$ cat src/rtl/mp_window_avg.sv
// Windowed averager for the interleaved CORDIC magnitude/phase stream.
// Averages 2^k pairs; phase is averaged as offsets from the window's first phase.
module mp_window_avg #(
  parameter int dw        = 18,
  parameter int max_log2n = 8
) (
  input  logic                 clk,
  input  logic                 rst_n,
  input  logic                 phase,
  input  logic signed [dw-1:0] in_mp,
  input  logic                 run,
  input  logic [3:0]           log2n,
  output logic signed [dw-1:0] mag_out,
  output logic signed [dw-1:0] ph_out,
  output logic                 out_valid,
  output logic                 sync_err
);

  localparam int aw = dw + max_log2n;
  localparam int cw = max_log2n;

  logic signed [dw-1:0] m_hold;
  logic signed [dw-1:0] ref_p;
  logic                 m_ok;
  logic [cw-1:0]        cnt;
  logic [3:0]           k_w;
  logic signed [aw-1:0] acc_m;
  logic signed [aw-1:0] acc_d;
  logic                 done;

  logic [3:0]           k_clamp;
  logic [3:0]           k_eff;
  logic [cw:0]          n_eff;
  logic [cw-1:0]        last_cnt;
  logic                 first;
  logic signed [dw-1:0] d;
  logic signed [aw-1:0] m_ext;
  logic signed [aw-1:0] d_ext;
  logic [dw-1:0]        mag_avg;
  logic [dw-1:0]        ph_off;
  logic [dw-1:0]        ph_sum;

  always_comb begin
    k_clamp  = (log2n > 4'(max_log2n)) ? 4'(max_log2n) : log2n;
    first    = (cnt == '0);
    // The window length is fixed by the exponent seen at its first pair.
    k_eff    = first ? k_clamp : k_w;
    n_eff    = (cw+1)'(1) << k_eff;
    last_cnt = cw'(n_eff - (cw+1)'(1));
    // Truncating the difference to dw bits gives the shortest-arc offset.
    d        = in_mp - ref_p;
    m_ext    = {{max_log2n{m_hold[dw-1]}}, m_hold};
    d_ext    = {{max_log2n{d[dw-1]}}, d};
    mag_avg  = dw'(acc_m >>> k_w);
    ph_off   = dw'(acc_d >>> k_w);
    ph_sum   = ref_p + ph_off;
  end

  always_ff @(posedge clk or negedge rst_n) begin
    if (!rst_n) begin
      m_hold    <= '0;
      ref_p     <= '0;
      m_ok      <= 1'b0;
      cnt       <= '0;
      k_w       <= '0;
      acc_m     <= '0;
      acc_d     <= '0;
      done      <= 1'b0;
      mag_out   <= '0;
      ph_out    <= '0;
      out_valid <= 1'b0;
      sync_err  <= 1'b0;
    end else begin
      out_valid <= done;
      if (done) begin
        mag_out <= mag_avg;
        ph_out  <= ph_sum;
      end
      done <= 1'b0;
      if (!run) begin
        cnt      <= '0;
        m_ok     <= 1'b0;
        sync_err <= 1'b0;
      end else if (!phase) begin
        m_hold <= in_mp;
        m_ok   <= 1'b1;
      end else if (m_ok) begin
        m_ok <= 1'b0;
        if (first) begin
          k_w   <= k_clamp;
          ref_p <= in_mp;
          acc_m <= m_ext;
          acc_d <= '0;
        end else begin
          acc_m <= acc_m + m_ext;
          acc_d <= acc_d + d_ext;
        end
        if (cnt == last_cnt) begin
          cnt  <= '0;
          done <= 1'b1;
        end else begin
          cnt <= cnt + cw'(1);
        end
      end else begin
        sync_err <= 1'b1;
      end
    end
  end

endmodule

$ cat config.mk
export PLATFORM = ihp-sg13g2
export DESIGN_NAME = mp_window_avg
export DESIGN_NICKNAME = d
export VERILOG_FILES = /design/src/rtl/mp_window_avg.sv
export SDC_FILE = /design/constraint.sdc
export NUM_CORES = 1
export LEC_CHECK = 0
export ABC_AREA = 0
export BUFFER_PORTS_ARGS = -buffer_cell sg13g2_buf_2
export CORE_MARGIN = 20
export CORE_UTILIZATION = 45
export CTS_BUF_LIST = sg13g2_buf_4 sg13g2_buf_8
export DETAILED_ROUTE_END_ITERATION = 16
export GPL_TIMING_DRIVEN = 0
export HOLD_SLACK_MARGIN = 0.06
export PLACE_DENSITY = 0.7
export SLEW_MARGIN = 20
export SYNTH_ARGS = -nofsm -noshare
export SYNTH_HDL_FRONTEND = slang
export SYNTH_SLANG_ARGS = --single-unit
$ cat constraint.sdc
create_clock -name clk -period 3.16 [get_ports clk]
set_clock_uncertainty 0.2 [all_clocks]
set_input_delay 0.632 -clock clk [delete_from_list [all_inputs] [get_ports clk]]
set_output_delay 0.632 -clock clk [all_outputs]
set_load 0.1 [all_outputs]
==> impl_results.md, run 1 <==
* Outcome: finished, violations left
* Failing checks: fanout limit, setup timing
* Synth top area cells: dfrbpq_1 30%, mux2_1 9.0%, o21ai_1 6.7%, mux4_1 6.1%, buf_1 5.5%
* Tmin final at between 3000 and 4000 ps
* Area growth, synth to finish at 15.13%
* Max-fanout violation count at 1
* FF-to-FF path depth at 23
* First-pass GRT wire length at 90090 µm
* WP data arrival at between 3000 and 4000 ps
* Drt drc at 0
* Sequential-to-total area share from yosys stat at 0.2951
* Least-Margin Pin Slew at roughly 370 ps
* Critical path required time at about 3100 ps
* Pwr/cell area at ~380 nW/µm²
* CTS root buffer: buf_8
* Yosys warns at 1
* Setup Slack @ Placement at -805.0 ps
* # diodes at 0
* Crit Path Max Fanout at 8
* Proportion of layout cells with a drive suffix above 1 at 0.1167
* # rows at 59
* CP Launch Type: primary input
* Post-synthesis instance total at 1682
* Initial antenna violation count at 0
* Drt wl/cell at between 30 and 40 µm
* CTS tree: done
* Largest net degree at the start of global routing at 17
* Remaining antenna violation count after routing at 0
* Crit path capture type: register
* Worst R2R Setup Slack at -130 ps
* Final estimated routing congestion in global placement at roughly 0.54
* Hold Vio Cnt, Final at 0
* Post-DP HPWL at 47450 µm
* Leak at between 1.5 and 2 µW
* Final Cycle Share at 1.068
* Compound-gate portion of the synthesized area at 0.1639
* Port bufs at 46
* H-tree levels at 5
* Die area at ~71000 µm²
* Clock buffer count from CTS at approximately 50
* Number of vias per cell at about 6.8
* FF-to-FF End: acc_d[17]
* Top cells by count, synth: 175 x buf_1, 171 x o21ai_1, 152 x nand2_1, 140 x dfrbpq_1, 138 x a21oi_1
* FILL cells at a little under 3000
* Hold Crit Start: ph_out[4]
* Placed cells at 1856
* Main synth FF type: dfrbpq_1
* Clock Latency Late Sink at 320 ps
* Min-delay worst type: register to register
* Taps Inserted at 0
* CP max stage delay at a little over 300 ps
* DR iter-0 viols at approximately 1000
* Metal4 track demand over resource at 0.008291
* Area of the multi-input gates at 14090 µm²
* Final setup violation count at 12
* Fmax at between 0.2 and 0.3 GHz
* GR peak layer: Metal2
* Die width at between 200 and 300 µm
* Reg2reg start: ref_p[0]
* Drt pass-1 iters at 5
* Slowest cell on the critical path: a221oi_1
* Register area at between 6000 and 7000 µm²
* Crit Path Class: primary input to register
* CTS sink cnt at 140
* Congestion Overflow GR at 0
* Synth Register Bits at 140
* Hold path endpoint: ph_out[4]
* Slew margin rel. at 0.8516
* # nets final at ~2000
* Post-synthesis xor/xnor area fraction at 0.04997
* Metal3 Use GR at 0.1811
* Maximum vdd drop at 5.391 mV
* Die Ht at 267.3 µm
* Post-Syn Area at 23240 µm²
* GRT Total Usage at 0.1082
* Most frequent cell after synthesis: buf_1
* Final Non-Filler Cells at 1980
* Slew Limit Fails at 0
* Reg clk slew, reported paths at about 30 ps
* Routed vias at approximately 14000
* Mean Syn Cell Area at 13.82 µm²
* Routed wire length at 61340 µm
* Top cell type's share of synthesized area at 0.2951
* Number of global-route vias before repair at ~13000
* Initial Util at 0.4590
* WHS Path Cells at 2
* RSZ-0062 raised after global routing: yes
* Main combinational cell family by area after synthesis: simple AND/OR/NAND/NOR gates
* Simple-Gate Fraction of Synth Area at 0.2352
* Post-synthesis cell type count at 36
* Post-route setup slack at -216.0 ps
* I/O pin count at 64
* Metal2 Use GR at 0.2508
* Core box area at 50630 µm²
* Max-Cap Viols at 0
* CTS Buffer Depth at 3
* Cell Chain, Critical Path: buf_8 -> xor2_1 -> buf_1 -> o21ai_1 -> nand4_1 -> or2_1 -> buf_4 -> a21oi_1 -> a221oi_1 -> o21ai_1 -> a221oi_1 -> buf_4 -> o21ai_1 -> nand3b_1 -> a221oi_1 -> buf_4 -> a21o_2 -> buf_16 -> buf_1 -> a21oi_2 -> or4_1 -> nand3_1
* Syn nets at about 1700
* Multiplexer area fraction after synthesis at 0.1504
* Yosys top cell by area: dfrbpq_1
-- cell families after synthesis --
kind of cell	count (synthesis)
xor gates and xnor gates	80
DFF	140
muxes	152
and+or+nand+nor	613
buffers and inverters	310
AOI/OAI and AO/OA	387
-- per-stage QoR --
stage	cell area, µm²	TNS [ps]	hold slack (ps)	utilization	total power (µW)
finish	26760	-1794	87.37	0.5284	10230
detailed placement	24630	-11610	0.2141	0.4863	8092
global route	26760	-4561	113.1	0.5284	10730
floorplan	23280	-55.85	-8.934	-	6963
global placement	23700	-5067	-3.598	0.4680	7834
CTS	26270	-642.5	89.21	0.5189	9969
-- worst max-delay path: cells and delay by family --
family,cells,cell delay [ps]
AOI/OAI and AO/OA,9,1050
buffers and inverters,7,740
and+or+nand+nor,5,800
xor gates and xnor gates,1,140
-- area by class of cell --
type | count | area share
Multi-Input combinational cell | 1232 | 0.5268
Sequential cell | 140 | 0.2565
Timing Repair Buffer | 247 | 0.08008
Buffer | 229 | 0.07656
Clock buffer | 49 | 0.04320
Inverter | 71 | 0.01451
Clock inverter | 12 | 0.002441
-- state kept, by name (all words and copies together) (netlist names), 4 cells and up --
name	count
acc_d	26
acc_m	26
m_hold	18
mag_out	18
ph_out	18
ref_p	18
cnt	8
k_w	4
-- per-layer routing --
metal	part of all wire	vias up	routed length [µm]
Metal1	-	6501	-
Metal2	0.45	6252	27370
Metal3	0.46	753	28250
Metal4	0.088	35	5394
Metal5	0.0054	-	334
-- cells in the final DEF, fill, tap and decap left out, types with 4 or more instances in the layout --
master / Yosys / layout
xnor2_1: 55 / 55
nand2_1: 152 / 150
or3_1: 16 / 16
nor4_1: 9 / 6
nor4_2: 3 / 6
mux4_1: 37 / 37
a21oi_1: 138 / 127
nor3_1: 62 / 58
buf_16: 0 / 4
nand3b_1: 8 / 8
buf_4: 15 / 20
buf_2: 40 / 93
and4_1: 14 / 12
o21ai_1: 171 / 171
buf_8: 9 / 65
nand3_1: 55 / 55
buf_1: 175 / 342
a22oi_1: 22 / 22
nor2b_1: 28 / 25
nor3_2: 3 / 7
nor2_1: 105 / 102
or2_1: 27 / 27
nand2b_1: 44 / 43
and2_1: 45 / 44
xor2_1: 25 / 25
a21oi_2: 5 / 16
a221oi_1: 25 / 25
a21o_1: 25 / 25
or4_1: 6 / 6
dfrbpq_1: 140 / 138
and3_1: 13 / 13
nand4_1: 19 / 19
mux2_1: 115 / 115
inv_1: 71 / 82
-- timing repair --
action	CTS	global route
pin swaps	42	51
hold buffers	1	0
hold endpoints to repair	1	0
gates resized for setup	35	50
setup buffers	40	40
setup endpoints to repair	20	25
-- where the power goes --
group          internal, µW  switching (µW)  total [µW]
combinational          2040            3210        5250
clock                  1150             637        1780
sequential             3080             120        3200
total                  6270            3960       10200
-- how the worst max path moves through the flow --
| stage | startpoint | to | slack, ps |
|---|---|---|---|
| floorplan | in_mp[0] | acc_d[21] | -20 |
| global placement | in_mp[5] | acc_d[25] | -460 |
| detailed placement | in_mp[3] | acc_d[21] | -810 |
| CTS | in_mp[0] | acc_d[25] | -80 |
| global route | in_mp[1] | acc_d[25] | -370 |
| finish | in_mp[1] | acc_d[17] | -220 |
No activity file was read; power rests on OpenSTA's default activity.
==> run 2, diff against run 1 <==
Settings changed: CELL_PAD_IN_SITES_DETAIL_PLACEMENT from default to 2, CELL_PAD_IN_SITES_GLOBAL_PLACEMENT from default to 2, CORE_UTILIZATION 45 to 38, PLACE_DENSITY 0.7 to 0.86.
==> impl_results.md, run 2 (same netlist as run 1, synthesis figures left out) <==
* Outcome: finished, violations left
* Failing checks: fanout limit, setup timing
* CTS sink cnt at 140
* GRT Total Usage at 0.1242
* CP Launch Type: register
* # nets final at approximately 2000
* Final estimated routing congestion in global placement at 0.5237
* CTS Buffer Depth at 3
* Commonest cells after routing, fill and taps aside: 344 x buf_1, 171 x o21ai_1, 152 x nand2_1, 134 x dfrbpq_1, 124 x a21oi_1
* Remaining antenna violation count after routing at 0
* Initial Util at 0.3894
* RSZ-0062 raised after global routing: yes
* Crit path capture type: register
* Regs by FF count: acc_d x26, acc_m x26
* Port bufs at 46
* Reg clk slew, reported paths at 30 ps
* Slew Limit Fails at 0
* Slew margin rel. at 0.7982
* Die Ht at about 290 µm
* Number of global-route vias before repair at between 10000 and 15000
* Drt drc at 0
* # diodes at 0
* Routed wire length at about 85000 µm
* Drt wl/cell at around 43 µm
* Leak at ~2.2 µW
* Clock buffer count from CTS at 49
* Fmax at slightly below 0.3 GHz
* Metal3 wire length at around 35000 µm
* Critical path required time at 3150 ps
* CTS root buffer: buf_8
* I/O pin count at 64
* FILL cells at between 3000 and 4000
* Max-fanout violation count at 1
* Metal4 routed WL at 7292 µm
* DR iter-0 viols at approximately 1200
* First-pass GRT wire length at roughly 120000 µm
* Max-Cap Viols at 0
* Taps Inserted at 0
* Pwr/cell area at roughly 400 nW/µm²
* WL Metal2 at roughly 43000 µm
* Post-DP HPWL at 57500 µm
* Initial antenna violation count at 0
* Crit Path Max Fanout at 8
* Die width at approximately 290 µm
* Hold slack at about 94 ps
* Final core occ at 0.4522
* Die area at a little over 80000 µm²
* Congestion Overflow GR at 0
* Clock Latency Late Sink at between 300 and 400 ps
* Core box area at ~60000 µm²
* Least-Margin Pin Slew at 506.0 ps
* TNS Setup at -2880 ps
* Hold Vio Cnt, Final at 0
* WP data arrival at 3400 ps
* Maximum vdd drop at around 7.3 mV
* Number of vias per cell at 7.375
* CTS tree: done
* Min-delay worst type: register to register
* Setup Slack @ Placement at -802.5 ps
* Proportion of layout cells with a drive suffix above 1 at 0.1275
* Commonest non-fill, non-tap cell in the layout: buf_1
* Crit Path Class: register to register
* H-tree levels at 5
* Routed vias at 14750
* Largest net degree at the start of global routing at 17
* Post-route setup slack at -250.6 ps
* Final Cycle Share at 1.079
* # rows at 64
* Drt pass-1 iters at 4
* Tmin final at 3411 ps
* Final setup violation count at 18
* Area growth, synth to finish at 16.13%
run 2: critical path, cell delays in order (launching register included):
cell and delay [ps]:
dfrbpq_2 210, buf_2 120, buf_4 160, mux4_1 240, mux4_1 300, buf_4 130
a21oi_1 80, a221oi_1 90, or3_1 200, buf_8 100, buf_1 80, a21oi_2 100
nand3_1 120, a221oi_1 170, buf_2 140, a221oi_1 80, buf_2 120, a21oi_2 90
nor2_2 70, o21ai_1 100, buf_2 130, a21oi_2 80, xnor2_1 100, a21oi_1 70
run 2: cell type report:
class,count,area [µm²],area share
multi-input combinational,1232,14100,0.5224
sequential,140,6869,0.2545
timing repair buffer,265,2350,0.08706
buffer,231,2063,0.07644
clock buffer,49,1156,0.04282
inverter,71,388.3,0.01439
clock inverter,12,65.32,0.002420
run 2: per-stage QoR:
step	total power (µW)	cells	instance area (µm²)
final	10820	2000	26990
after global routing	11280	2000	26990
after floorplan	6963	1682	23280
after detailed placement	8303	1855	24620
after global placement	7967	1728	23700
after CTS	10340	1978	26550
run 2: repair_timing:
item,CTS,global route
gates resized for setup,60,48
hold endpoints to repair,1,0
setup buffers,67,34
hold buffers,1,0
gates cloned,0,0
setup endpoints to repair,22,26
pin swaps,59,50
run 2: metal layers:
layer   part of all wire  up-vias  track usage
Metal1                 -     6542            -
Metal5            0.0046        -     0.001346
Metal2              0.50     7379       0.3070
Metal3              0.41      803       0.1887
Metal4             0.086       26      0.01305
run 2: worst paths after layout:
kind,slack [ps],cells after the start,startpoint,endpoint
setup / recovery,-250,23,k_w[3],ph_out[16]
max in group asynchronous,960,6,rst_n,mag_out[11]
min in group asynchronous,850,3,rst_n,sync_err
hold reg to reg,90,2,ph_out[16],ph_out[16]
hold / removal,90,2,ph_out[16],ph_out[16]
setup reg to reg,-250,23,k_w[3],ph_out[16]
run 2: power by group:
part	internal, µW	switching, µW	total (µW)
Clock	1150	684	1830
Combinational	2120	3640	5750
Sequential	3080	147	3230
Total	6350	4470	10800
==> run 3, diff against run 2 <==
Settings changed: BUFFER_PORTS_ARGS -buffer_cell sg13g2_buf_2 to -buffer_cell sg13g2_buf_1, RECOVER_POWER from default to 50.
==> impl_results.md, run 3 (same netlist as run 1, synthesis figures left out) <==
* Outcome: finished, violations left
* Failing checks: fanout limit, setup timing
* Slew margin rel. at 0.8016
* CTS root buffer: buf_8
* Clock Latency Late Sink at roughly 320 ps
* Min-delay worst type: register to register
* Die width at around 290 µm
* Crit path capture type: register
* RSZ-0062 raised after global routing: yes
* Worst R2R Setup Slack at -420 ps
* Placed cells at 1856
* Final setup violation count at 26
* Metal3 wire length at 36720 µm
* Max-Cap Viols at 0
* Hold Crit Start: ph_out[16]
* FF-to-FF End: acc_d[16]
* Core box area at around 60000 µm²
* Area growth, synth to finish at 18.29%
* Reg power frac at 0.289
* Tmin final at approximately 3600 ps
* Commonest cells after routing, fill and taps aside: 428 x buf_1, 171 x o21ai_1, 150 x nand2_1, 136 x dfrbpq_1, 117 x a21oi_1
* Hold path endpoint: ph_out[16]
* Initial antenna violation count at 0
* Clock share of power at 0.167
* Hold slack at 94.87 ps
* Hold Vio Cnt, Final at 0
* Congestion Overflow GR at 0
* Post-DP HPWL at roughly 58000 µm
* Setup Slack @ Placement at -834.1 ps
* Largest net degree at the start of global routing at 17
* WP data arrival at ~3600 ps
* # rows at between 60 and 70
* # diodes at 0
* Die area at just over 80000 µm²
* TNS Setup at -6980 ps
* Commonest non-fill, non-tap cell in the layout: buf_1
* Routed vias at between 15000 and 20000
* Crit Path Class: primary input to register
* Sw Pwr at approximately 4800 µW
* Taps Inserted at 0
* Number of vias per cell at between 7 and 8
* Routed wire length at between 90000 and 100000 µm
* Drt wl/cell at roughly 46 µm
* Die Ht at about 290 µm
* Number of global-route vias before repair at ~15000
* Post-route setup slack at -466.8 ps
* # nets final at a little over 2000
* Internal at 6418 µW
* Switching part of the total at 0.4280
* CTS sink cnt at 140
* I/O pin count at 64
* Metal4 routed WL at between 10000 and 15000 µm
* Initial Util at 0.3894
* First-pass GRT wire length at ~130000 µm
* Pwr/cell area at between 400 and 500 nW/µm²
* Final Non-Filler Cells at slightly above 2000
* FF-to-FF path depth at 24
* Remaining antenna violation count after routing at 0
* GRT Total Usage at 0.1432
* Logic pwr share at 0.544
* Max-fanout violation count at 1
* CP Launch Type: primary input
* WL Metal2 at roughly 47000 µm
* Proportion of layout cells with a drive suffix above 1 at 0.1119
* Reg clk slew, reported paths at approximately 30 ps
* Final Cycle Share at 1.148
* Regs by FF count: acc_d x26, acc_m x26
* Fmax at around 0.28 GHz
* DR iter-0 viols at between 1000 and 1500
* Drt drc at 0
* Clock buffer count from CTS at a little under 50
* CTS tree: done
* Reg2reg start: ref_p[0]
* Slew Limit Fails at 0
* Drt pass-1 iters at 4
* Final estimated routing congestion in global placement at about 0.52
* FILL cells at approximately 4000
* Crit Path Max Fanout at 5
* Leak at 2.131 µW
* WHS Path Cells at 2
* Port bufs at 46
* Maximum vdd drop at 6.019 mV
* H-tree levels at 5
* CTS Buffer Depth at 3
* Least-Margin Pin Slew at a little under 500 ps
* Critical path required time at 3160 ps
==> run 3: cell types whose count changed in the layout (fill, tap and decap cells not counted), moves of 3 or more <==
cell     previous run  this run
buf_1             344       428
nor3_1             60        57
a21oi_2            19        26
nor3_2              5         8
buf_16              3         7
buf_2             109        64
buf_4              16        21
a21oi_1           124       117
==> run 3: timing repair <==
action / in CTS / in global routing
hold buffers: 1 / 0
endpoints found under the hold margin: 1 / 0
endpoints found under the setup margin: 24 / 33
resized for setup: 77 / 68
pin swaps: 68 / 50
setup buffers: 125 / 42
==> run 3: per-stage QoR <==
stage | total power (µW) | cell area [µm²] | utilization
after detailed placement | 8294 | 24540 | 0.4112
after CTS | 10510 | 27060 | 0.4533
after global routing | 11650 | 27490 | 0.4606
after floorplan | 6963 | 23280 | -
final | 11220 | 27490 | 0.4606
after global placement | 7939 | 23610 | 0.3956
==> run 3: power by group through the flow <==
| stage | clock [µW] | sequential [µW] | combinational [µW] |
|---|---|---|---|
| 4_1_cts | 1820 | 3210 | 5470 |
| 5_1_grt | 1940 | 3280 | 6430 |
| 2_1_floorplan | 0 | 3850 | 3110 |
| 6_report | 1880 | 3250 | 6100 |
| 3_5_place_dp | 0 | 3230 | 5070 |
| 3_3_place_gp | 0 | 3240 | 4700 |
==> run 3: worst max path at each step <==
stage | from | end | slack [ps] | cells after the start
2_1_floorplan | in_mp[0] | acc_d[21] | -20 | 22
3_3_place_gp | rst_n | mag_out[7] | -1520 | 1
3_5_place_dp | in_mp[3] | acc_d[18] | -830 | 22
4_1_cts | in_mp[0] | acc_d[25] | -60 | 22
5_1_grt | in_mp[0] | acc_d[16] | -530 | 24
6_report | in_mp[0] | acc_d[16] | -470 | 24
==> run 3: routing by layer <==
metal | part of all wire | GRT usage | up-vias
Metal1 | - | - | 6634
Metal2 | 0.49 | 0.3608 | 7942
Metal3 | 0.39 | 0.2019 | 1073
Metal4 | 0.12 | 0.02919 | 26
Metal5 | 0.0043 | 0.0004627 | -
==> run 3: final cells by class <==
| type | instances | area, µm² | share of cell area |
|---|---|---|---|
| buffer | 224 | 2030 | 0.07385 |
| multi-input combinational | 1232 | 14170 | 0.5154 |
| sequential | 140 | 6866 | 0.2497 |
| clock inverter | 12 | 65.32 | 0.002376 |
| timing repair buffer | 319 | 2814 | 0.1024 |
| clock buffer | 49 | 1156 | 0.04204 |
| inverter | 71 | 391.9 | 0.01426 |
==> run 3: worst max-delay path, cell delays in order <==
cell,delay (ps)
buf_16,60
buf_8,70
nor2b_2,60
buf_8,80
o21ai_1,100
a22oi_1,200
buf_1,120
a21o_1,130
nand3_1,110
a221oi_1,250
nor2_1,170
a221oi_1,240
buf_4,170
buf_8,70
o21ai_1,70
nand3b_1,80
a221oi_1,100
buf_4,130
buf_8,80
o21ai_1,140
buf_2,150
and3_1,140
a221oi_1,70
or3_1,180
